### src/rtl/multicycle_controller_if.sv
// Controller <-> datapath bundle: latched instruction fields and ALU flags in,
// mux selects, write strobes and ALU control out.
interface multicycle_controller_if;
  logic [6:0] opcode;
  logic [2:0] funct3;
  logic       funct7b5;
  logic       zero;
  logic       neg;
  logic       ir_write;
  logic       pc_write;
  logic       adr_src;
  logic       mem_write;
  logic       reg_write;
  logic [1:0] alu_src_a;
  logic [1:0] alu_src_b;
  logic [2:0] alu_ctl;
  logic [1:0] result_src;
  logic [2:0] imm_src;
  logic [3:0] state;

  modport master (
    input  opcode, funct3, funct7b5, zero, neg,
    output ir_write, pc_write, adr_src, mem_write, reg_write,
           alu_src_a, alu_src_b, alu_ctl, result_src, imm_src, state
  );

  modport slave (
    output opcode, funct3, funct7b5, zero, neg,
    input  ir_write, pc_write, adr_src, mem_write, reg_write,
           alu_src_a, alu_src_b, alu_ctl, result_src, imm_src, state
  );
endinterface

### src/rtl/multicycle_controller.sv
// RV32I multi-cycle control FSM: Moore state outputs plus combinational
// ALU/immediate decode and the branch-taken PC write.
module multicycle_controller (
  input  logic                    clk,
  input  logic                    rst,
  multicycle_controller_if.master bus
);
  typedef enum logic [3:0] {
    FETCH = 4'd0, DECODE = 4'd1, MEM_ADR = 4'd2, MEM_READ = 4'd3,
    MEM_WB = 4'd4, MEM_WRITE = 4'd5, EXEC_R = 4'd6, EXEC_I = 4'd7,
    ALU_WB = 4'd8, BRANCH = 4'd9, JAL = 4'd10, JALR = 4'd11,
    JALR_PC = 4'd12, LUI = 4'd13
  } state_t;

  localparam logic [6:0] OP_LOAD = 7'b0000011, OP_STORE = 7'b0100011,
                         OP_R = 7'b0110011, OP_I = 7'b0010011,
                         OP_BR = 7'b1100011, OP_JAL = 7'b1101111,
                         OP_JALR = 7'b1100111, OP_LUI = 7'b0110111;
  localparam logic [2:0] ALU_ADD = 3'd0, ALU_SUB = 3'd1, ALU_AND = 3'd2,
                         ALU_OR = 3'd3, ALU_XOR = 3'd4, ALU_SLT = 3'd5;

  state_t state_q, state_d;

  logic       ir_write, pc_write, adr_src, mem_write, reg_write, taken;
  logic [1:0] alu_src_a, alu_src_b, result_src;
  logic [2:0] alu_ctl, imm_src;

  // sub_ok is only set for R-type, so an I-type with Inst[30]=1 stays add
  function automatic logic [2:0] alu_dec(input logic [2:0] f3, input logic sub_ok);
    case (f3)
      3'b000:  alu_dec = sub_ok ? ALU_SUB : ALU_ADD;
      3'b111:  alu_dec = ALU_AND;
      3'b110:  alu_dec = ALU_OR;
      3'b100:  alu_dec = ALU_XOR;
      3'b010:  alu_dec = ALU_SLT;
      default: alu_dec = ALU_ADD;
    endcase
  endfunction

  function automatic logic [2:0] imm_dec(input logic [6:0] op);
    case (op)
      OP_STORE: imm_dec = 3'd1;
      OP_BR:    imm_dec = 3'd2;
      OP_JAL:   imm_dec = 3'd3;
      OP_LUI:   imm_dec = 3'd4;
      default:  imm_dec = 3'd0;
    endcase
  endfunction

  always_ff @(posedge clk) begin
    if (rst) state_q <= FETCH;
    else     state_q <= state_d;
  end

  always_comb begin
    state_d = FETCH;
    case (state_q)
      FETCH:  state_d = DECODE;
      DECODE:
        case (bus.opcode)
          OP_LOAD, OP_STORE: state_d = MEM_ADR;
          OP_R:              state_d = EXEC_R;
          OP_I:              state_d = EXEC_I;
          OP_BR:             state_d = BRANCH;
          OP_JAL:            state_d = JAL;
          OP_JALR:           state_d = JALR;
          OP_LUI:            state_d = LUI;
          default:           state_d = FETCH;
        endcase
      MEM_ADR:  state_d = (bus.opcode == OP_STORE) ? MEM_WRITE : MEM_READ;
      MEM_READ: state_d = MEM_WB;
      EXEC_R, EXEC_I, JAL, JALR_PC: state_d = ALU_WB;
      JALR:     state_d = JALR_PC;
      default:  state_d = FETCH;
    endcase
  end

  always_comb begin
    case (bus.funct3)
      3'b000:  taken = bus.zero;
      3'b001:  taken = !bus.zero;
      3'b100:  taken = bus.neg;
      3'b101:  taken = !bus.neg;
      default: taken = 1'b0;
    endcase
  end

  always_comb begin
    ir_write = 1'b0; pc_write = 1'b0; adr_src = 1'b0;
    mem_write = 1'b0; reg_write = 1'b0;
    alu_src_a = 2'b00; alu_src_b = 2'b00; alu_ctl = ALU_ADD;
    result_src = 2'b00;
    imm_src = (state_q == FETCH) ? 3'd0 : imm_dec(bus.opcode);
    case (state_q)
      FETCH:     begin ir_write = 1'b1; pc_write = 1'b1; alu_src_b = 2'b10; result_src = 2'b10; end
      DECODE:    begin alu_src_a = 2'b01; alu_src_b = 2'b01; end
      MEM_ADR:   begin alu_src_a = 2'b10; alu_src_b = 2'b01; end
      MEM_READ:  adr_src = 1'b1;
      MEM_WB:    begin reg_write = 1'b1; result_src = 2'b01; end
      MEM_WRITE: begin adr_src = 1'b1; mem_write = 1'b1; end
      EXEC_R:    begin alu_src_a = 2'b10; alu_ctl = alu_dec(bus.funct3, bus.funct7b5); end
      EXEC_I:    begin alu_src_a = 2'b10; alu_src_b = 2'b01; alu_ctl = alu_dec(bus.funct3, 1'b0); end
      ALU_WB:    reg_write = 1'b1;
      BRANCH:    begin alu_src_a = 2'b10; alu_ctl = ALU_SUB; pc_write = taken; end
      JAL, JALR_PC: begin pc_write = 1'b1; alu_src_a = 2'b01; alu_src_b = 2'b10; end
      JALR:      begin alu_src_a = 2'b10; alu_src_b = 2'b01; end
      LUI:       begin imm_src = 3'd4; result_src = 2'b11; reg_write = 1'b1; end
      default:   ;
    endcase
  end

  // strobes are suppressed during reset so an aborted instruction writes nothing
  assign bus.ir_write   = ir_write  & ~rst;
  assign bus.pc_write   = pc_write  & ~rst;
  assign bus.mem_write  = mem_write & ~rst;
  assign bus.reg_write  = reg_write & ~rst;
  assign bus.adr_src    = adr_src;
  assign bus.alu_src_a  = alu_src_a;
  assign bus.alu_src_b  = alu_src_b;
  assign bus.alu_ctl    = alu_ctl;
  assign bus.result_src = result_src;
  assign bus.imm_src    = imm_src;
  assign bus.state      = state_q;
endmodule
### src/flat_wrapper.sv
// flat-port wrapper written by rule: the top's interface ports become plain ports
module multicycle_controller_flat 
  (clk, rst, bus_opcode, bus_funct3, bus_funct7b5, bus_zero, bus_neg, bus_ir_write, bus_pc_write, bus_adr_src, bus_mem_write, bus_reg_write, bus_alu_src_a, bus_alu_src_b, bus_alu_ctl, bus_result_src, bus_imm_src, bus_state);
  multicycle_controller_if bus_i ();
  input  logic clk;
  input  logic rst;
  input wire logic [$bits(bus_i.opcode)-1:0] bus_opcode;
  input wire logic [$bits(bus_i.funct3)-1:0] bus_funct3;
  input wire logic [$bits(bus_i.funct7b5)-1:0] bus_funct7b5;
  input wire logic [$bits(bus_i.zero)-1:0] bus_zero;
  input wire logic [$bits(bus_i.neg)-1:0] bus_neg;
  output wire logic [$bits(bus_i.ir_write)-1:0] bus_ir_write;
  output wire logic [$bits(bus_i.pc_write)-1:0] bus_pc_write;
  output wire logic [$bits(bus_i.adr_src)-1:0] bus_adr_src;
  output wire logic [$bits(bus_i.mem_write)-1:0] bus_mem_write;
  output wire logic [$bits(bus_i.reg_write)-1:0] bus_reg_write;
  output wire logic [$bits(bus_i.alu_src_a)-1:0] bus_alu_src_a;
  output wire logic [$bits(bus_i.alu_src_b)-1:0] bus_alu_src_b;
  output wire logic [$bits(bus_i.alu_ctl)-1:0] bus_alu_ctl;
  output wire logic [$bits(bus_i.result_src)-1:0] bus_result_src;
  output wire logic [$bits(bus_i.imm_src)-1:0] bus_imm_src;
  output wire logic [$bits(bus_i.state)-1:0] bus_state;
  assign bus_i.opcode = bus_opcode;
  assign bus_i.funct3 = bus_funct3;
  assign bus_i.funct7b5 = bus_funct7b5;
  assign bus_i.zero = bus_zero;
  assign bus_i.neg = bus_neg;
  assign bus_ir_write = bus_i.ir_write;
  assign bus_pc_write = bus_i.pc_write;
  assign bus_adr_src = bus_i.adr_src;
  assign bus_mem_write = bus_i.mem_write;
  assign bus_reg_write = bus_i.reg_write;
  assign bus_alu_src_a = bus_i.alu_src_a;
  assign bus_alu_src_b = bus_i.alu_src_b;
  assign bus_alu_ctl = bus_i.alu_ctl;
  assign bus_result_src = bus_i.result_src;
  assign bus_imm_src = bus_i.imm_src;
  assign bus_state = bus_i.state;
  multicycle_controller u_core (.clk(clk), .rst(rst), .bus(bus_i));
endmodule
### config.mk
export PLATFORM = asap7
export DESIGN_NAME = multicycle_controller_flat
export DESIGN_NICKNAME = d
export VERILOG_FILES = /design/src/rtl/multicycle_controller_if.sv /design/src/rtl/multicycle_controller.sv /design/src/flat_wrapper.sv
export SDC_FILE = /design/constraint.sdc
export NUM_CORES = 1
export LEC_CHECK = 0
export ABC_AREA = 1
export BUFFER_PORTS_ARGS = -buffer_cell BUFx2_ASAP7_75t_R
export CORE_UTILIZATION = 49
export CORNER = TC
export DETAILED_ROUTE_END_ITERATION = 8
export HOLD_SLACK_MARGIN = 5.0
export PLACE_DENSITY = 0.84
export SETUP_SLACK_MARGIN = 20.0
export SYNTH_ARGS = -nofsm -noshare
export SYNTH_HDL_FRONTEND = slang
export SYNTH_SLANG_ARGS = --single-unit
### constraint.sdc
# times in ps, capacitances in fF
create_clock -name clk -period 300 [get_ports clk]
set_clock_uncertainty 15 [all_clocks]
set_input_delay 90 -clock clk [delete_from_list [all_inputs] [get_ports clk]]
set_output_delay 90 -clock clk [all_outputs]
set_load 1 [all_outputs]
### asap7_excerpts/config.mk
# Some lines of asap7/config.mk
# The design's config.mk overrides what is set with ?=.
export DONT_USE_CELLS          = *x1p*_ASAP7* *xp*_ASAP7*
export DONT_USE_CELLS          += SDF* ICG*
export IO_PLACER_H             ?= M4
export IO_PLACER_V             ?= M5
export MIN_ROUTING_LAYER       ?= M2
export MIN_CLK_ROUTING_LAYER   ?= M4
export MAX_ROUTING_LAYER       ?= M7
### asap7_excerpts/tech.lef
# Some lines of asap7/lef/asap7_tech_1x_201209.lef
LAYER M2
  TYPE ROUTING ;
  DIRECTION HORIZONTAL ;
  WIDTH 0.018 ;
  PITCH 0.045 0.036 ;
END M2
LAYER M3
  TYPE ROUTING ;
  DIRECTION VERTICAL ;
  PITCH 0.036 ;
  WIDTH 0.018 ;
END M3
LAYER M4
  TYPE ROUTING ;
  DIRECTION HORIZONTAL ;
  PITCH 0.048 ;
  WIDTH 0.024 ;
END M4
LAYER M5
  TYPE ROUTING ;
  DIRECTION VERTICAL ;
  PITCH 0.048 ;
  WIDTH 0.024 ;
END M5
LAYER M6
  TYPE ROUTING ;
  DIRECTION HORIZONTAL ;
  PITCH 0.064 ;
  WIDTH 0.032 ;
END M6
LAYER M7
  TYPE ROUTING ;
  DIRECTION VERTICAL ;
  PITCH 0.064 ;
  WIDTH 0.032 ;
  TYPE ROUTING ;
  DIRECTION VERTICAL ;
END M7
# Some lines of asap7/lef/asap7sc7p5t_28_R_1x_220121a.lef
SITE asap7sc7p5t
  CLASS CORE ;
  SIZE 0.054 BY 0.270 ;
END asap7sc7p5t
### asap7_excerpts/setRC.tcl
# Some lines of asap7/setRC.tcl
# Resistance in kohm and capacitance in fF, per um of wire. Final timing uses extracted values instead.
set_layer_rc -layer M2 -resistance 4.62311E-02 -capacitance 1.84542E-01
set_layer_rc -layer M3 -resistance 3.63251E-02 -capacitance 1.53955E-01
set_layer_rc -layer M4 -resistance 2.03083E-02 -capacitance 1.89434E-01
set_layer_rc -layer M5 -resistance 1.93005E-02 -capacitance 1.71593E-01
set_layer_rc -layer M6 -resistance 1.18619E-02 -capacitance 1.76146E-01
set_layer_rc -layer M7 -resistance 1.25311E-02 -capacitance 1.47030E-01
set_wire_rc -signal -resistance 3.23151E-02 -capacitance 1.73323E-01
set_wire_rc -clock -resistance 5.13971E-02 -capacitance 1.44549E-01
### asap7_excerpts/cells.lib
/* Excerpt of the cell library that the flow read, with its values unchanged. Cells: for some kinds
   of gate, the type with the most instances after synthesis of run 1. Some cells of the worst setup
   path after layout of run 1 are included. Delay tables are given for some arcs of that path, cut
   to the rows and columns near its slews and loads. Of an arc's conditions, only those that set its
   delay on the path are kept. The other tables are samples, cut to their first index points. All
   files have the units and conditions of the first. Other cells, attributes and tables are omitted.
   */
/* asap7/lib/NLDM/asap7sc7p5t_AO_RVT_TT_nldm_211120.lib.gz */
library (asap7sc7p5t_AO_RVT_TT_nldm_211120) {
  delay_model : table_lookup;
  capacitive_load_unit (1,ff);
  leakage_power_unit : "1pW";
  time_unit : "1ps";
  voltage_unit : "1V";
  nom_temperature : 25;
  nom_voltage : 0.7;
  operating_conditions (PVT_0P7V_25C) {
    process : 1;
    temperature : 25;
    voltage : 0.7;
  }
  lu_table_template (delay_template_7x7_x1) {
    variable_1 : input_net_transition;
    variable_2 : total_output_net_capacitance;
  }
  cell (AOI22x1_ASAP7_75t_R) {
    area : 0.1458;
    pin (Y) {
      direction : output;
      function : "(!A1 * !B1) + (!A1 * !B2) + (!A2 * !B1) + (!A2 * !B2)";
      max_capacitance : 46.08;
      timing () {
        related_pin : "B1";
        timing_sense : negative_unate;
        timing_type : combinational;
        when : "(!A1 * A2 * B2)";
        cell_rise (delay_template_7x7_x1) {
          index_1 ("10, 20, 40, 80");
          index_2 ("1.44, 2.88");
          values ( \
            "16.807, 22.4304", \
            "19.5234, 25.144", \
            "24.1448, 30.409", \
            "30.847, 38.2892" \
          );
        }
      }
    }
    pin (A1) {
      direction : input;
      capacitance : 1.07125;
    }
    pin (A2) {
      direction : input;
      capacitance : 1.20547;
    }
    pin (B1) {
      direction : input;
      capacitance : 0.977455;
    }
    pin (B2) {
      direction : input;
      capacitance : 1.12135;
    }
  }
}
/* asap7/lib/NLDM/asap7sc7p5t_INVBUF_RVT_TT_nldm_220122.lib.gz */
library (asap7sc7p5t_INVBUF_RVT_TT_nldm_211120) {
  lu_table_template (delay_template_7x7_x1) {
    variable_1 : input_net_transition;
    variable_2 : total_output_net_capacitance;
  }
  cell (BUFx3_ASAP7_75t_R) {
    area : 0.08748;
    pin (Y) {
      direction : output;
      function : "A";
      max_capacitance : 92.16;
      timing () {
        related_pin : "A";
        timing_sense : positive_unate;
        timing_type : combinational;
        cell_fall (delay_template_7x7_x1) {
          index_1 ("5, 10");
          index_2 ("1.44, 2.88");
          values ( \
            "16.6395, 18.8667", \
            "18.3329, 20.5664" \
          );
        }
      }
    }
    pin (A) {
      direction : input;
      capacitance : 0.62959;
    }
  }
  cell (INVx1_ASAP7_75t_R) {
    area : 0.04374;
    leakage_power () {
      value : 51.1588;
    }
    pin (Y) {
      direction : output;
      function : "!A";
      max_capacitance : 46.08;
    }
    pin (A) {
      direction : input;
      capacitance : 0.619928;
    }
  }
  cell (INVx2_ASAP7_75t_R) {
    area : 0.05832;
    pin (Y) {
      direction : output;
      function : "!A";
      max_capacitance : 92.16;
      timing () {
        related_pin : "A";
        timing_sense : negative_unate;
        timing_type : combinational;
        cell_fall (delay_template_7x7_x1) {
          index_1 ("10, 20, 40");
          index_2 ("1.44, 2.88");
          values ( \
            "7.30973, 9.83937", \
            "9.59509, 12.9774", \
            "12.5998, 17.2747" \
          );
        }
      }
    }
    pin (A) {
      direction : input;
      capacitance : 1.19281;
    }
  }
}
/* asap7/lib/NLDM/asap7sc7p5t_SIMPLE_RVT_TT_nldm_211120.lib.gz */
library (asap7sc7p5t_SIMPLE_RVT_TT_nldm_211120) {
  lu_table_template (delay_template_7x7_x1) {
    variable_1 : input_net_transition;
    variable_2 : total_output_net_capacitance;
  }
  power_lut_template (power_template_7x7_x1) {
    variable_1 : input_transition_time;
    variable_2 : total_output_net_capacitance;
  }
  cell (AND2x2_ASAP7_75t_R) {
    area : 0.08748;
    pin (Y) {
      direction : output;
      function : "(A * B)";
      max_capacitance : 92.16;
      timing () {
        related_pin : "B";
        timing_sense : positive_unate;
        timing_type : combinational;
        cell_fall (delay_template_7x7_x1) {
          index_1 ("5, 10");
          index_2 ("1.44, 2.88, 5.76");
          values ( \
            "19.0076, 22.1021, 27.4", \
            "20.6979, 23.8095, 29.1045" \
          );
        }
      }
    }
    pin (A) {
      direction : input;
      capacitance : 0.483326;
    }
    pin (B) {
      direction : input;
      capacitance : 0.526322;
    }
  }
  cell (NAND2x1_ASAP7_75t_R) {
    area : 0.08748;
    leakage_power () {
      value : 91.2355;
    }
    pin (Y) {
      direction : output;
      function : "(!A) + (!B)";
      max_capacitance : 46.08;
      internal_power () {
        related_pin : "B";
        rise_power (power_template_7x7_x1) {
          index_1 ("5, 10, 20");
          index_2 ("0.72, 1.44, 2.88");
          values ( \
            "0.193895, 0.201608, 0.207855", \
            "0.186267, 0.19231, 0.1993", \
            "0.178721, 0.183319, 0.190284" \
          );
        }
      }
    }
    pin (A) {
      direction : input;
      capacitance : 0.990183;
    }
    pin (B) {
      direction : input;
      capacitance : 0.990331;
    }
  }
  cell (NOR2x1_ASAP7_75t_R) {
    area : 0.08748;
    leakage_power () {
      value : 82.0628;
    }
    pin (Y) {
      direction : output;
      function : "(!A * !B)";
      max_capacitance : 46.08;
    }
    pin (A) {
      direction : input;
      capacitance : 1.00136;
    }
    pin (B) {
      direction : input;
      capacitance : 1.01718;
    }
  }
  cell (NOR2x2_ASAP7_75t_R) {
    area : 0.1458;
    pin (Y) {
      direction : output;
      function : "(!A * !B)";
      max_capacitance : 92.16;
      timing () {
        related_pin : "B";
        timing_sense : negative_unate;
        timing_type : combinational;
        cell_fall (delay_template_7x7_x1) {
          index_1 ("20, 40, 80");
          index_2 ("2.88, 5.76, 11.52");
          values ( \
            "14.945, 20.0166, 29.4381", \
            "19.7415, 26.3428, 36.6075", \
            "26.1443, 35.2838, 48.8873" \
          );
        }
      }
    }
    pin (A) {
      direction : input;
      capacitance : 1.93079;
    }
    pin (B) {
      direction : input;
      capacitance : 2.05083;
    }
  }
}
### Word-level counts from Yosys, hierarchy flattened

Cells that the tools add are included.

| cells by class | value |
|---|---|
| multiplexer cells | 19 |
| bitwise logic cells | 5 |
| eq/ne operators | 27 |
| reductions and logical operators | 12 |

Operator list:

| operator | count |
|---|---|
| one-hot mux 4 bit (7 select lines) | 1 |
| == test 4 bit, second input constant | 6 |
| one-hot mux 3 bit (4 select lines) | 2 |
| one-hot mux 4 bit (6 select lines) | 1 |
| == test 7 x 6 -> 1 bit, second input constant | 3 |
| == test 7 bit, second input constant | 3 |
| == test 4 x 3 -> 1 bit, second input constant | 4 |
| one-hot mux 3 bit (5 select lines) | 1 |
| == test 3 bit, second input constant | 4 |
| two-way mux 3 bit | 3 |
| one-hot mux 3 bit (3 select lines) | 1 |
| OR reduction 3 bit | 3 |
| == test 4 x 2 -> 1 bit, second input constant | 2 |
| one-hot mux 2 bit (2 select lines) | 2 |
| OR reduction 4 bit | 2 |
| == test 7 x 2 -> 1 bit, second input constant | 1 |
| == test 7 x 5 -> 1 bit, second input constant | 1 |
| one-hot mux 2 bit (3 select lines) | 1 |
| two-way mux 1 bit | 5 |
| OR reduction 5 bit | 1 |
| bitwise AND 1 bit | 4 |
| == test 4 x 1 -> 1 bit, second input constant | 1 |
| zero test 4 bit | 1 |
| one-hot mux 1 bit (4 select lines) | 1 |
| other kinds (7) | 9 |

| word-level totals | value |
|---|---|
| output and inout bits | 21 |
| flip-flop bits (word level) | 4 |
| input port bits | 15 |

### Depth between registers and ports, before layout

Gate-level depths: netlist of run 1.

| logic depth | value |
|---|---|
| word-level depth | 4 |
| gate-level depth with buffers | 8 |
| mapped depth without buffers | 7 |

### Worst setup path after synthesis of run 1

OpenSTA, ideal clock, no wires.

| path | value |
|---|---|
| kind | flip-flop to output port |
| start | register u_core.state_q[3], in the netlist u_core.bus.state[3] |
| end | output bus_alu_src_b[0] |
| path buffers | 0 |
| stages on the path, launching flop included | 6 |
| arrival | 190.9 ps |
| setup slack | 4.1 ps |
| cells stage by stage | DFFHQNx1 AND2x6 INVx2 NOR2x2 AO21x1 OR3x1 |

| between the ends | value |
|---|---|
| cells in the longest elaborated chain, start to end | 3 |
| elaborated cells between the ends (all ways) | 10 |
| those cells by class | eq/ne (6); mux (1); reduce/logical (3) |

Ends and longest elaborated chain:

| what | RTL line | text |
|---|---|---|
| start: declaration | multicycle_controller.sv:22 | `state_t state_q, state_d;` |
| start signal: assignment | multicycle_controller.sv:52 | `else state_q <= state_d;` |
| == test 4 x 1 -> 1 bit, or another cell as far along | multicycle_controller.sv:94 | `case (state_q)` |
| OR reduction 4 bit (no source line) / OR reduction 3 bit (equally long branches) | n/a |  |
| one-hot mux 2 bit (2 select lines) (*) | multicycle_controller.sv:94 |  |
| end: declaration | flat_wrapper.sv:18 | `output wire logic [$bits(bus_i.alu_src_b)-1:0] bus_alu_src_b;` |

Mark *: on every way between the ends. The rest lies on a longest branch, timed or not.

### Worst setup path after layout of run 1

| path | value |
|---|---|
| start | register u_core.state_q[3], in the netlist u_core.bus.state[3] |
| end | output bus_reg_write |

| between the ends | value |
|---|---|
| cells in the longest elaborated chain, start to end | 4 |
| elaborated cells between the ends (all ways) | 6 |
| those cells by class | eq/ne (3); mux (1); bitwise (1); reduce/logical (1) |

Ends and longest elaborated chain:

| what | RTL line | text |
|---|---|---|
| == test 4 bit / == test 4 x 3 -> 1 bit (equally long branches) | multicycle_controller.sv:94 |  |
| OR reduction 3 bit (no source line) (*) | n/a |  |
| two-way mux 1 bit (*) | multicycle_controller.sv:94 |  |
| bitwise AND 1 bit (*) | multicycle_controller.sv:116 | `assign bus.reg_write = reg_write & ~rst;` |
| end: declaration | flat_wrapper.sv:16 | `output wire logic [$bits(bus_i.reg_write)-1:0] bus_reg_write;` |

Marked as above.

### The excerpt's cells in the synthesized netlist of run 1

Cells by type:

| cell | count | area (µm²) |
|---|---|---|
| NAND2x1 | 15 | 1.312 |
| NOR2x1 | 15 | 1.312 |
| INVx1 | 11 | 0.481 |
| AND2x2 | 9 | 0.787 |
| INVx2 | 4 | 0.233 |
| NOR2x2 | 3 | 0.437 |
| AOI22x1 | 2 | 0.292 |
| other types (19) | 50 | 6.648 |
| all cells | 109 | 11.504 |

### Slew, load and delay along the final worst setup path of run 1

Extracted parasitics: loads include the wires, and delays are computed at the effective capacitance, not at the whole load.

| launch | value |
|---|---|
| kind | flip-flop to output port |
| clock arrival at the launching flip-flop | 35.7 ps |

Arc by arc:

| cell | timing arc | edge in and out | wire delay to the input (ps) | input slew (ps) | fanout | load capacitance (fF) | cell delay (ps) | output arrival (ps) |
|---|---|---|---|---|---|---|---|---|
| DFFHQNx2 | CLK to QN | rise to fall | 0.0 | 12.2 | 4 | 5.21 | 72.7 | 108.4 |
| INVx3 | A to Y | fall to rise | 0.8 | 40.4 | 3 | 5.10 | 21.6 | 130.8 |
| NOR2x2 | B to Y | rise to fall | 0.5 | 26.1 | 6 | 4.65 | 19.6 | 150.9 |
| AOI22x1 | B1 to Y | fall to rise | 0.5 | 23.2 | 1 | 1.61 | 20.9 | 172.3 |
| INVx2 | A to Y | rise to fall | 0.2 | 28.4 | 2 | 1.36 | 10.6 | 183.1 |
| AO21x1 | B to Y | fall to fall | 0.1 | 11.2 | 1 | 0.59 | 21.8 | 205.0 |
| AND2x2 | B to Y | fall to fall | 0.0 | 8.9 | 1 | 0.66 | 18.6 | 223.7 |
| BUFx3 | A to Y | fall to fall | 0.0 | 7.7 | 1 | 1.25 | 17.2 | 240.9 |

| end of the path | value |
|---|---|
| arrival | 241.1 ps |
| required time | 195.0 ps |
| setup slack | -46.1 ps |

==> results of run 1 <==
-- per-stage QoR --
stage / area [um^2] / hold slack (ps) / TNS, ps / utilization (%) / cells
global placement: 17.7 / 76.0 / -63.4 / 80.4 / 209
global route: 20.0 / 86.6 / -667 / 90.5 / 221
finish: 20.0 / 85.9 / -564 / 90.5 / 221
floorplan: 11.6 / 58.4 / 0 / - / 109
detailed placement: 17.7 / 78.7 / -89.3 / 80.4 / 209
CTS: 19.5 / 84.2 / -415 / 88.4 / 218
-- logic make-up after synthesis --
| family | Yosys count | synth area share, % |
|---|---|---|
| AO/OA/AOI/OAI | 21 | 21.2 |
| XOR/XNOR | 2 | 2.79 |
| buffers and inverters | 20 | 11.5 |
| flip-flops | 4 | 10.1 |
| AND/OR/NAND/NOR | 62 | 54.4 |
-- per-layer routing --
layer	vias to the layer above	part of all wire, %	track usage (%)
M7	-	0	0
M6	0	0	0
M5	0	4.9	2.80
M4	22	8.7	2.57
M3	75	56	22.7
M2	658	30	16.5
M1	501	-	-
-- layout by cell type, fill, tap and decap left out --
cell       n
BUFx3     49
BUFx2     22
NAND2x1   14
NOR2x1    11
INVx1      8
BUFx6f     8
NOR2x2     7
AOI21x1    7
NAND2x2    6
AND3x1     6
OAI21x1    6
INVx2      5
AND2x2     5
AND2x4     4
AO21x1     4
INVx4      3
DFFHQNx2   3
INVx3      2
AOI22x1    2
OR3x1      2
OR2x2      2
NOR3x1     2
XOR2x2     2
INVx6      1
AND2x6     1
AND3x4     1
AO22x1     1
OR4x1      1
OAI22x1    1
DFFHQNx1   1
-- cell usage after synthesis (2+ instances only) --
cell type | n | share of area [%]
OR3x1 | 2 | 1.5
INVx1 | 11 | 4.2
NOR3x1 | 2 | 2.8
NOR2x2 | 3 | 3.8
OAI21x1 | 6 | 6.1
DFFHQNx1 | 4 | 10
AOI21x1 | 7 | 7.1
AND3x1 | 6 | 4.6
NAND2x1 | 15 | 11
NOR2x1 | 15 | 11
OR2x2 | 2 | 1.5
XOR2x2 | 2 | 2.8
INVx2 | 4 | 2.0
INVx3 | 2 | 1.3
AO21x1 | 4 | 3.0
AND2x2 | 9 | 6.8
AOI22x1 | 2 | 2.5
NAND2x2 | 5 | 6.3
-- worst min-delay path, stage by stage --
cell,delay (ps)
BUFx2,15
INVx1,13
OAI21x1,17
NOR2x1,14
-- final cells by class --
| type | instances | area share, % |
|---|---|---|
| Clock buffer | 3 | 1.10 |
| Tap cell | 34 | 4.97 |
| Timing Repair Buffer | 76 | 34.3 |
| Multi-Input combinational cell | 85 | 47.8 |
| Inverter | 19 | 5.84 |
| Sequential cell | 4 | 6.06 |
-- worst paths after layout --
check	from	depth (start not counted)	end	slack, ps
setup reg to reg	u_core.bus.state[1]	9	u_core.bus.state[0]	38
setup / recovery	u_core.bus.state[3]	7	bus_reg_write	-46
hold reg to reg	u_core.bus.state[0]	4	u_core.bus.state[0]	99
hold / removal	rst	4	u_core.bus.state[2]	86
-- timing repair --
action / CTS / global route
hold buffers: 0 / 0
gates cloned: 0 / 0
endpoints found under the setup margin: 18 / 18
setup buffers: 6 / 3
pin swaps: 3 / 5
gates resized for setup: 36 / 5
-- power groups by stage --
stage / combinational, uW / sequential, uW / clock, uW
floorplan: 18.0 / 17.5 / 0
global placement: 32.9 / 17.4 / 0
detailed placement: 33.7 / 17.4 / 0
CTS: 38.2 / 17.1 / 16.5
global route: 41.1 / 17.1 / 18.8
finish: 39.8 / 17.1 / 17.8
==> metrics.cfg, run 1 <==
[placement]
gp_congestion = 0.458
pre_cts_ws_ps = -31.1
hpwl_um = 266
portBuffers = 35

[sta]
worstMarginPinSlew_ps = 50.5
setup_ws_ps = -46.1
setup_viol = 17
timing.final.crit_period_ps = 346
slew_headroom_pct = 84.2
period_share_pct = 115
hold_viol = 0
timing.fmax_mhz = 2890
slew_violations = 0
rsz0062_at_grt = true

[drt]
drc = 0
drtIter0Drc = 14
avgRoutedWirePerCell_um = 1.86
drt_pass1_iterations = 4
drt_wl_total_um = 412
vias_per_cell = 5.68
drtAntennaViolNets = 0
m3_length_um = 231
route.m4.wl_um = 36
wl_m2_um = 123
vias = 1256

[finish]
final_nets = 204
insertedDiodeCount = 0
regArea_um2 = 1.21
area_growth_pct = 73.5
multi_input_area_um2 = 9.54
largest_reg_flops = 4
drive_above_1_share_pct = 64.7
nFillCells = 80

[power_and_ir_drop]
internal_power_uw = 47.0
vdd_drop_max_mv = 1.39
p_sw_uw = 27.7
power_frac_clock_pct = 23.8
p_sw_share_pct = 37.0
power.density_nw_per_um2 = 3740
total_power_uw = 74.7
p_comb_share_pct = 53.3
p_leak_uw = 0.0248
power_frac_seq_pct = 22.8

[synth]
synthesis.area_um2 = 11.5
ys_seq_area_share_pct = 10.1
synth.avg_cell_area_um2 = 0.106
syn_nets = 124
ys.flop_type = DFFHQNx1
yosysUniqueCellTypes = 26
ys_seq_elements = 4
postSynthCellCount = 109
async_flop_share_pct = 0
yosysWarnings = 1

[worst_setup_path]
crit_slowest_cell = DFFHQNx2
slowest_delay_ps = 73
timing.critical_path.required_ps = 195
critPathTopFamily = flip-flops
critPathBufInv = 3
end_kind = output pin
arrival_ps = 241
crit_path_start_kind = register
path_cells = INVx3 > NOR2x2 > AOI22x1 > INVx2 > AO21x1 > AND2x2 > BUFx3
crit_type = register to output pin
critPathMaxFanout = 6

[clock_network]
cts_sinks = 4
path_clk_slew_ps = 12
cts_buffers = 3
cts_tree = done
clockRootBuffer = BUFx2
cts.path.max_buffers = 2
clk_latency_ps = 36
htreeDepth = 1

[floorplanning]
die_height_um = 6.85
pin_count = 36
die-width_um = 6.85
dieArea_um2 = 46.9
coreArea_um2 = 22.1
start_util_pct = 52.1
num_rows = 17

[grt]
track_usage_pct = 9.36
grt-ovfl-total = 0
grt_pass1_vias = 1272
grt_max_degree = 7
grt_first_pass_wirelength_um = 569

[outcome]
violations = negative setup slack
status = complete, but fails checks

[run]
maxCapViolCount = 0

[hold_path]
hold_class = input pin to register

(Power assumes the default switching activity.)
==> run 2, diff against run 1 <==
Settings changed: CORE_ASPECT_RATIO set to 0.6, CORE_UTILIZATION 49 to 32, GPL_ROUTABILITY_DRIVEN set to 0, PLACE_DENSITY 0.84 to 0.61.
==> run 2 against run 1 <==
The flow still finishes with violations (negative setup slack); wire length down 25%; register-to-register slack improved by 2 ps; flip-flop and latch count stayed put; cell area is 6.3% higher; non-clock buffer count up 7; count of clock-buffer cells in the layout unchanged; worst setup slack better by 6.9 ps; fmax is 2.0% higher; largest power group unchanged.
==> metrics.cfg, run 2 (same netlist as run 1, synthesis figures left out) <==
[clock_network]
clk_latency_ps = 34  ; -2 ps
cts.path.max_buffers = 2  ; unchanged
htreeDepth = 1  ; unchanged
cts_tree = done
path_clk_slew_ps = 9  ; -3 ps
cts_sinks = 4  ; unchanged
cts_hold_buf = 0  ; unchanged
clockRootBuffer = BUFx2
cts_buffers = 3  ; unchanged

[finish]
final_nets = 211  ; +3.4%
regArea_um2 = 1.21  ; unchanged
final_cell_mix = 48 x BUFx3, 20 x BUFx2, 17 x BUFx6f, 13 x NAND2x1, 10 x NOR2x1
insertedDiodeCount = 0  ; unchanged
drive_above_1_share_pct = 67.5  ; +2.8 points
final_common_cell = BUFx3
largest_reg_flops = 4  ; unchanged
fin_area_um2 = 21.2  ; +6.3%
area_growth_pct = 84.4
nFillCells = 184  ; +130%
multi_input_area_um2 = 9.61  ; +0.76%
fin_cells = 226  ; +2.3%

[worst_setup_path]
end_kind = output pin
arrival_ps = 234  ; -7 ps
critPathMaxFanout = 3  ; -3
crit_path_start_kind = register
timing.critical_path.required_ps = 195  ; about the same
crit_type = register to output pin

[drt]
drt_wl_total_um = 307  ; -25%
vias = 1232  ; -1.9%
avgRoutedWirePerCell_um = 1.36  ; -27%
drt_pass1_iterations = 2  ; -2
drtAntennaViolNets = 0  ; unchanged
route.m4.wl_um = 26  ; -28%
wl_m2_um = 124  ; +0.81%
drc = 0  ; unchanged
m3_length_um = 137  ; -41%
drtIter0Drc = 6  ; -8
vias_per_cell = 5.45  ; -4.1%

[run]
maxCapViolCount = 0  ; unchanged

[sta]
hold_viol = 0  ; unchanged
slew_violations = 0  ; unchanged
slew_headroom_pct = 84.5  ; +0.30 points
holdWs_ps = 88.1  ; +2.14 ps
setup_ws_ps = -39.1  ; +6.94 ps
rsz0062_at_grt = true
setup_tns_ps = -459  ; +106 ps
timing.fmax_mhz = 2950  ; +2.0%
timing.final.crit_period_ps = 339  ; -6.94 ps
setup_viol = 17  ; unchanged
period_share_pct = 113  ; -2.3 points
worstMarginPinSlew_ps = 49.5  ; -0.959 ps

[power_and_ir_drop]
p_leak_uw = 0.0278  ; +12%
vdd_drop_max_mv = 1.03  ; -26%
power.density_nw_per_um2 = 3540  ; -5.5%
total_power_uw = 75.1  ; +0.49%

[floorplanning]
start_util_pct = 34.7  ; -17 points
die_height_um = 6.64  ; -2.9%
coreArea_um2 = 33.1  ; +50%
pin_count = 36  ; unchanged
dieArea_um2 = 64.7  ; +38%
die-width_um = 9.74  ; +42%
num_rows = 16  ; -1

[grt]
grt_max_degree = 6  ; -1
grt-ovfl-total = 0  ; unchanged
grt_pass1_vias = 1193  ; -6.2%
grt_first_pass_wirelength_um = 512  ; -10%
track_usage_pct = 6.02  ; -3.3 points

[placement]
hpwl_um = 255  ; -4.2%
portBuffers = 35  ; unchanged
dp_cells = 210  ; +0.48%
dpl-instance-area_um2 = 18.1  ; +1.8%

[outcome]
status = complete, but fails checks
violations = negative setup slack

[hold_path]
hold_class = input pin to register

run 2: routing by layer:
metal	vias to the layer above	global-route usage, %	share of wire [%]
M7	-	0	0
M6	0	0	0
M5	0	1.96	5.9
M4	25	1.79	8.5
M3	74	11.5	45
M2	618	14.0	40
M1	515	-	-
run 2: path summary, 6_finish.rpt:
path              cells past startpoint             endpoint  slack [ps]                 from
setup / recovery                      7         bus_pc_write         -39  u_core.bus.state[0]
hold / removal                        4  u_core.bus.state[0]          88                  rst
setup reg to reg                      8  u_core.bus.state[0]          40  u_core.bus.state[3]
hold reg to reg                       3  u_core.bus.state[0]          92  u_core.bus.state[2]
run 2: timing repair:
action / CTS / global route
gates resized for setup: 44 / 14
setup endpoints to repair: 18 / 18
cloned: 0 / 0
pin swaps: 13 / 9
setup buffers: 11 / 3
run 2: critical path, stage by stage (launching register included):
cell and delay, ps:
DFFHQNx1 59, INVx3 19, NAND2x2 17, BUFx3 25, OR3x1 28, OR2x2 24
AOI21x1 11, BUFx3 18
run 2: cell type report:
class,count,area share (%)
inverters,19,5.70
well taps,32,4.40
flip-flops and latches,4,5.70
clock buffers,3,1.03
multi-input cells,85,45.3
repair buffers,83,37.9
run 2: per-stage QoR:
stage | setup WS [ps] | utilization [%]
final | -39.1 | 64.0
after CTS | -39.2 | 61.5
after global placement | -27.0 | 54.5
after detailed placement | -28.0 | 54.5
after floorplan | 7.77 | -
after global routing | -46.7 | 64.0
run 2: where the power goes:
| group | leakage, uW | switching, uW | internal (uW) | total [uW] |
|---|---|---|---|---|
| combinational | 0.0265 | 19.1 | 23.0 | 42.1 |
| clock | 0.000205 | 5.86 | 10.0 | 15.9 |
| sequential | 0.00105 | 0.511 | 16.5 | 17.1 |
==> run 3, diff against run 2 <==
Settings changed: BUFFER_PORTS_ARGS -buffer_cell BUFx2_ASAP7_75t_R to -buffer_cell BUFx4_ASAP7_75t_R.
==> run 3 against run 2 <==
The flow still finishes with violations (negative setup slack); fmax decreased by 1.3%; die area unchanged; utilization decreased by 0.44 points; register-to-register slack improved by 5 ps; flip-flop and latch count unchanged; sequential power about the same; largest cell class unchanged.
==> metrics.cfg, run 3 (same netlist as run 1, synthesis figures left out) <==
[outcome]
status = complete, but fails checks
violations = negative setup slack

[grt]
grt_max_degree = 6  ; unchanged
grt_first_pass_wirelength_um = 509  ; -0.59%
grt_pass1_vias = 1210  ; +1.4%
grt-ovfl-total = 0  ; unchanged
track_usage_pct = 6.10  ; +0.079 points

[clock_network]
clockRootBuffer = BUFx2
clk_latency_ps = 34  ; about the same
cts_tree = done
htreeDepth = 1  ; unchanged
cts_sinks = 4  ; unchanged
cts_buffers = 3  ; unchanged
path_clk_slew_ps = 9  ; about the same
cts.path.max_buffers = 2  ; unchanged

[hold_path]
hold_class = register to register
whs_path_depth = 4  ; unchanged

[drt]
drt_pass1_iterations = 3  ; +1
drtIter0Drc = 2  ; -4
drtAntennaViolNets = 0  ; unchanged
drc = 0  ; unchanged
drt_wl_total_um = 297  ; -3.3%
avgRoutedWirePerCell_um = 1.36  ; -0.17%
vias_per_cell = 5.27  ; -3.3%
vias = 1155  ; -6.3%

[floorplanning]
start_util_pct = 34.7  ; unchanged
die-width_um = 9.74  ; unchanged
dieArea_um2 = 64.7  ; unchanged
pin_count = 36  ; unchanged
coreArea_um2 = 33.1  ; unchanged
num_rows = 16  ; unchanged
die_height_um = 6.64  ; unchanged

[sta]
slew_violations = 0  ; unchanged
timing.final.crit_period_ps = 344  ; +4.51 ps
slew_headroom_pct = 82.9  ; -1.6 points
timing.fmax_mhz = 2910  ; -1.3%
setup_tns_ps = -478  ; -20.0 ps
worstMarginPinSlew_ps = 54.8  ; +5.22 ps
setup_viol = 17  ; unchanged
period_share_pct = 115  ; +1.5 points
hold_viol = 0  ; unchanged
setup_ws_ps = -43.6  ; -4.51 ps
rsz0062_at_grt = true

[power_and_ir_drop]
power.density_nw_per_um2 = 3600  ; +1.9%
p_leak_uw = 0.0271  ; -2.4%
vdd_drop_max_mv = 1.09  ; +5.6%

[run]
maxCapViolCount = 0  ; unchanged

[worst_setup_path]
critPathMaxFanout = 4  ; +1
r2r_cells = 8  ; unchanged
crit_type = register to output pin
crit_path_start_kind = register
end_kind = output pin
timing.critical_path.required_ps = 195  ; about the same
arrival_ps = 239  ; +5 ps

[finish]
largest_reg_flops = 4  ; unchanged
final_cell_mix = 33 x BUFx3, 19 x BUFx4, 15 x BUFx6f, 12 x NOR2x1, 12 x NAND2x1
final_common_cell = BUFx3
drive_above_1_share_pct = 65.2  ; -2.3 points
area_growth_pct = 83.1
final_nets = 204  ; -3.3%
insertedDiodeCount = 0  ; unchanged

[placement]
hpwl_um = 270  ; +6.1%
portBuffers = 35  ; unchanged
pre_cts_ws_ps = -38.6  ; -10.6 ps

## run 3: routing by layer
metal | vias to the layer above | part of all wire (%) | wire [um] | global-route usage (%)
M7 | - | 0 | 0 | 0
M6 | 0 | 0 | 0 | 0
M5 | 0 | 6.7 | 20 | 2.52
M4 | 27 | 6.4 | 19 | 1.67
M3 | 52 | 43 | 127 | 11.6
M2 | 575 | 44 | 130 | 13.9
M1 | 501 | - | - | -
## run 3: timing repair
item | in CTS | in global routing
pin swaps | 12 | 13
hold endpoints to repair | 0 | 0
setup endpoints to repair | 18 | 18
gates resized for setup | 31 | 12
setup buffers | 5 | 1
hold buffers | 0 | 0
## run 3: path summary, 6_finish.rpt
kind                                          start             endpoint  slack, ps
worst min register to register  u_core.bus.state[0]  u_core.bus.state[0]         93
worst min-delay path            u_core.bus.state[0]  u_core.bus.state[0]         93
worst max register to register  u_core.bus.state[2]  u_core.bus.state[0]         45
worst max-delay path            u_core.bus.state[3]         bus_pc_write        -44
## run 3: final cells by class
| class | count | area, um^2 |
|---|---|---|
| Clock buffer | 3 | 0.219 |
| Fill cell | 190 | 12.1 |
| Inverter | 19 | 1.17 |
| Multi-Input combinational cell | 85 | 9.49 |
| Sequential cell | 4 | 1.20 |
| Tap cell | 32 | 0.933 |
| Timing Repair Buffer | 76 | 8.06 |
## run 3: per-stage QoR
step / area [um^2] / total power, uW / util, % / hold WS [ps] / instances
global route: 21.1 / 78.7 / 63.6 / 98.8 / 219
global placement: 19.1 / 54.9 / 57.6 / 76.4 / 210
floorplan: 11.6 / 35.5 / - / 58.4 / 109
CTS: 20.7 / 74.8 / 62.5 / 90.8 / 218
detailed placement: 19.1 / 55.2 / 57.6 / 76.7 / 210
finish: 21.1 / 75.9 / 63.6 / 93.2 / 219
## run 3: power breakdown
part	total [uW]	leakage (uW)	switching, uW	internal (uW)
Sequential	17.1	0.000992	0.511	16.5
Combinational	43.1	0.0259	18.7	24.4
Clock	15.8	0.000205	5.76	10.0
## run 3: worst max-delay path, stage by stage, from the launching register on
cell      delay [ps]
DFFHQNx2          70
INVx3             18
BUFx6f            20
NAND2x2           11
OR3x1             30
OR2x2             24
AOI21x1           13
BUFx4f            18
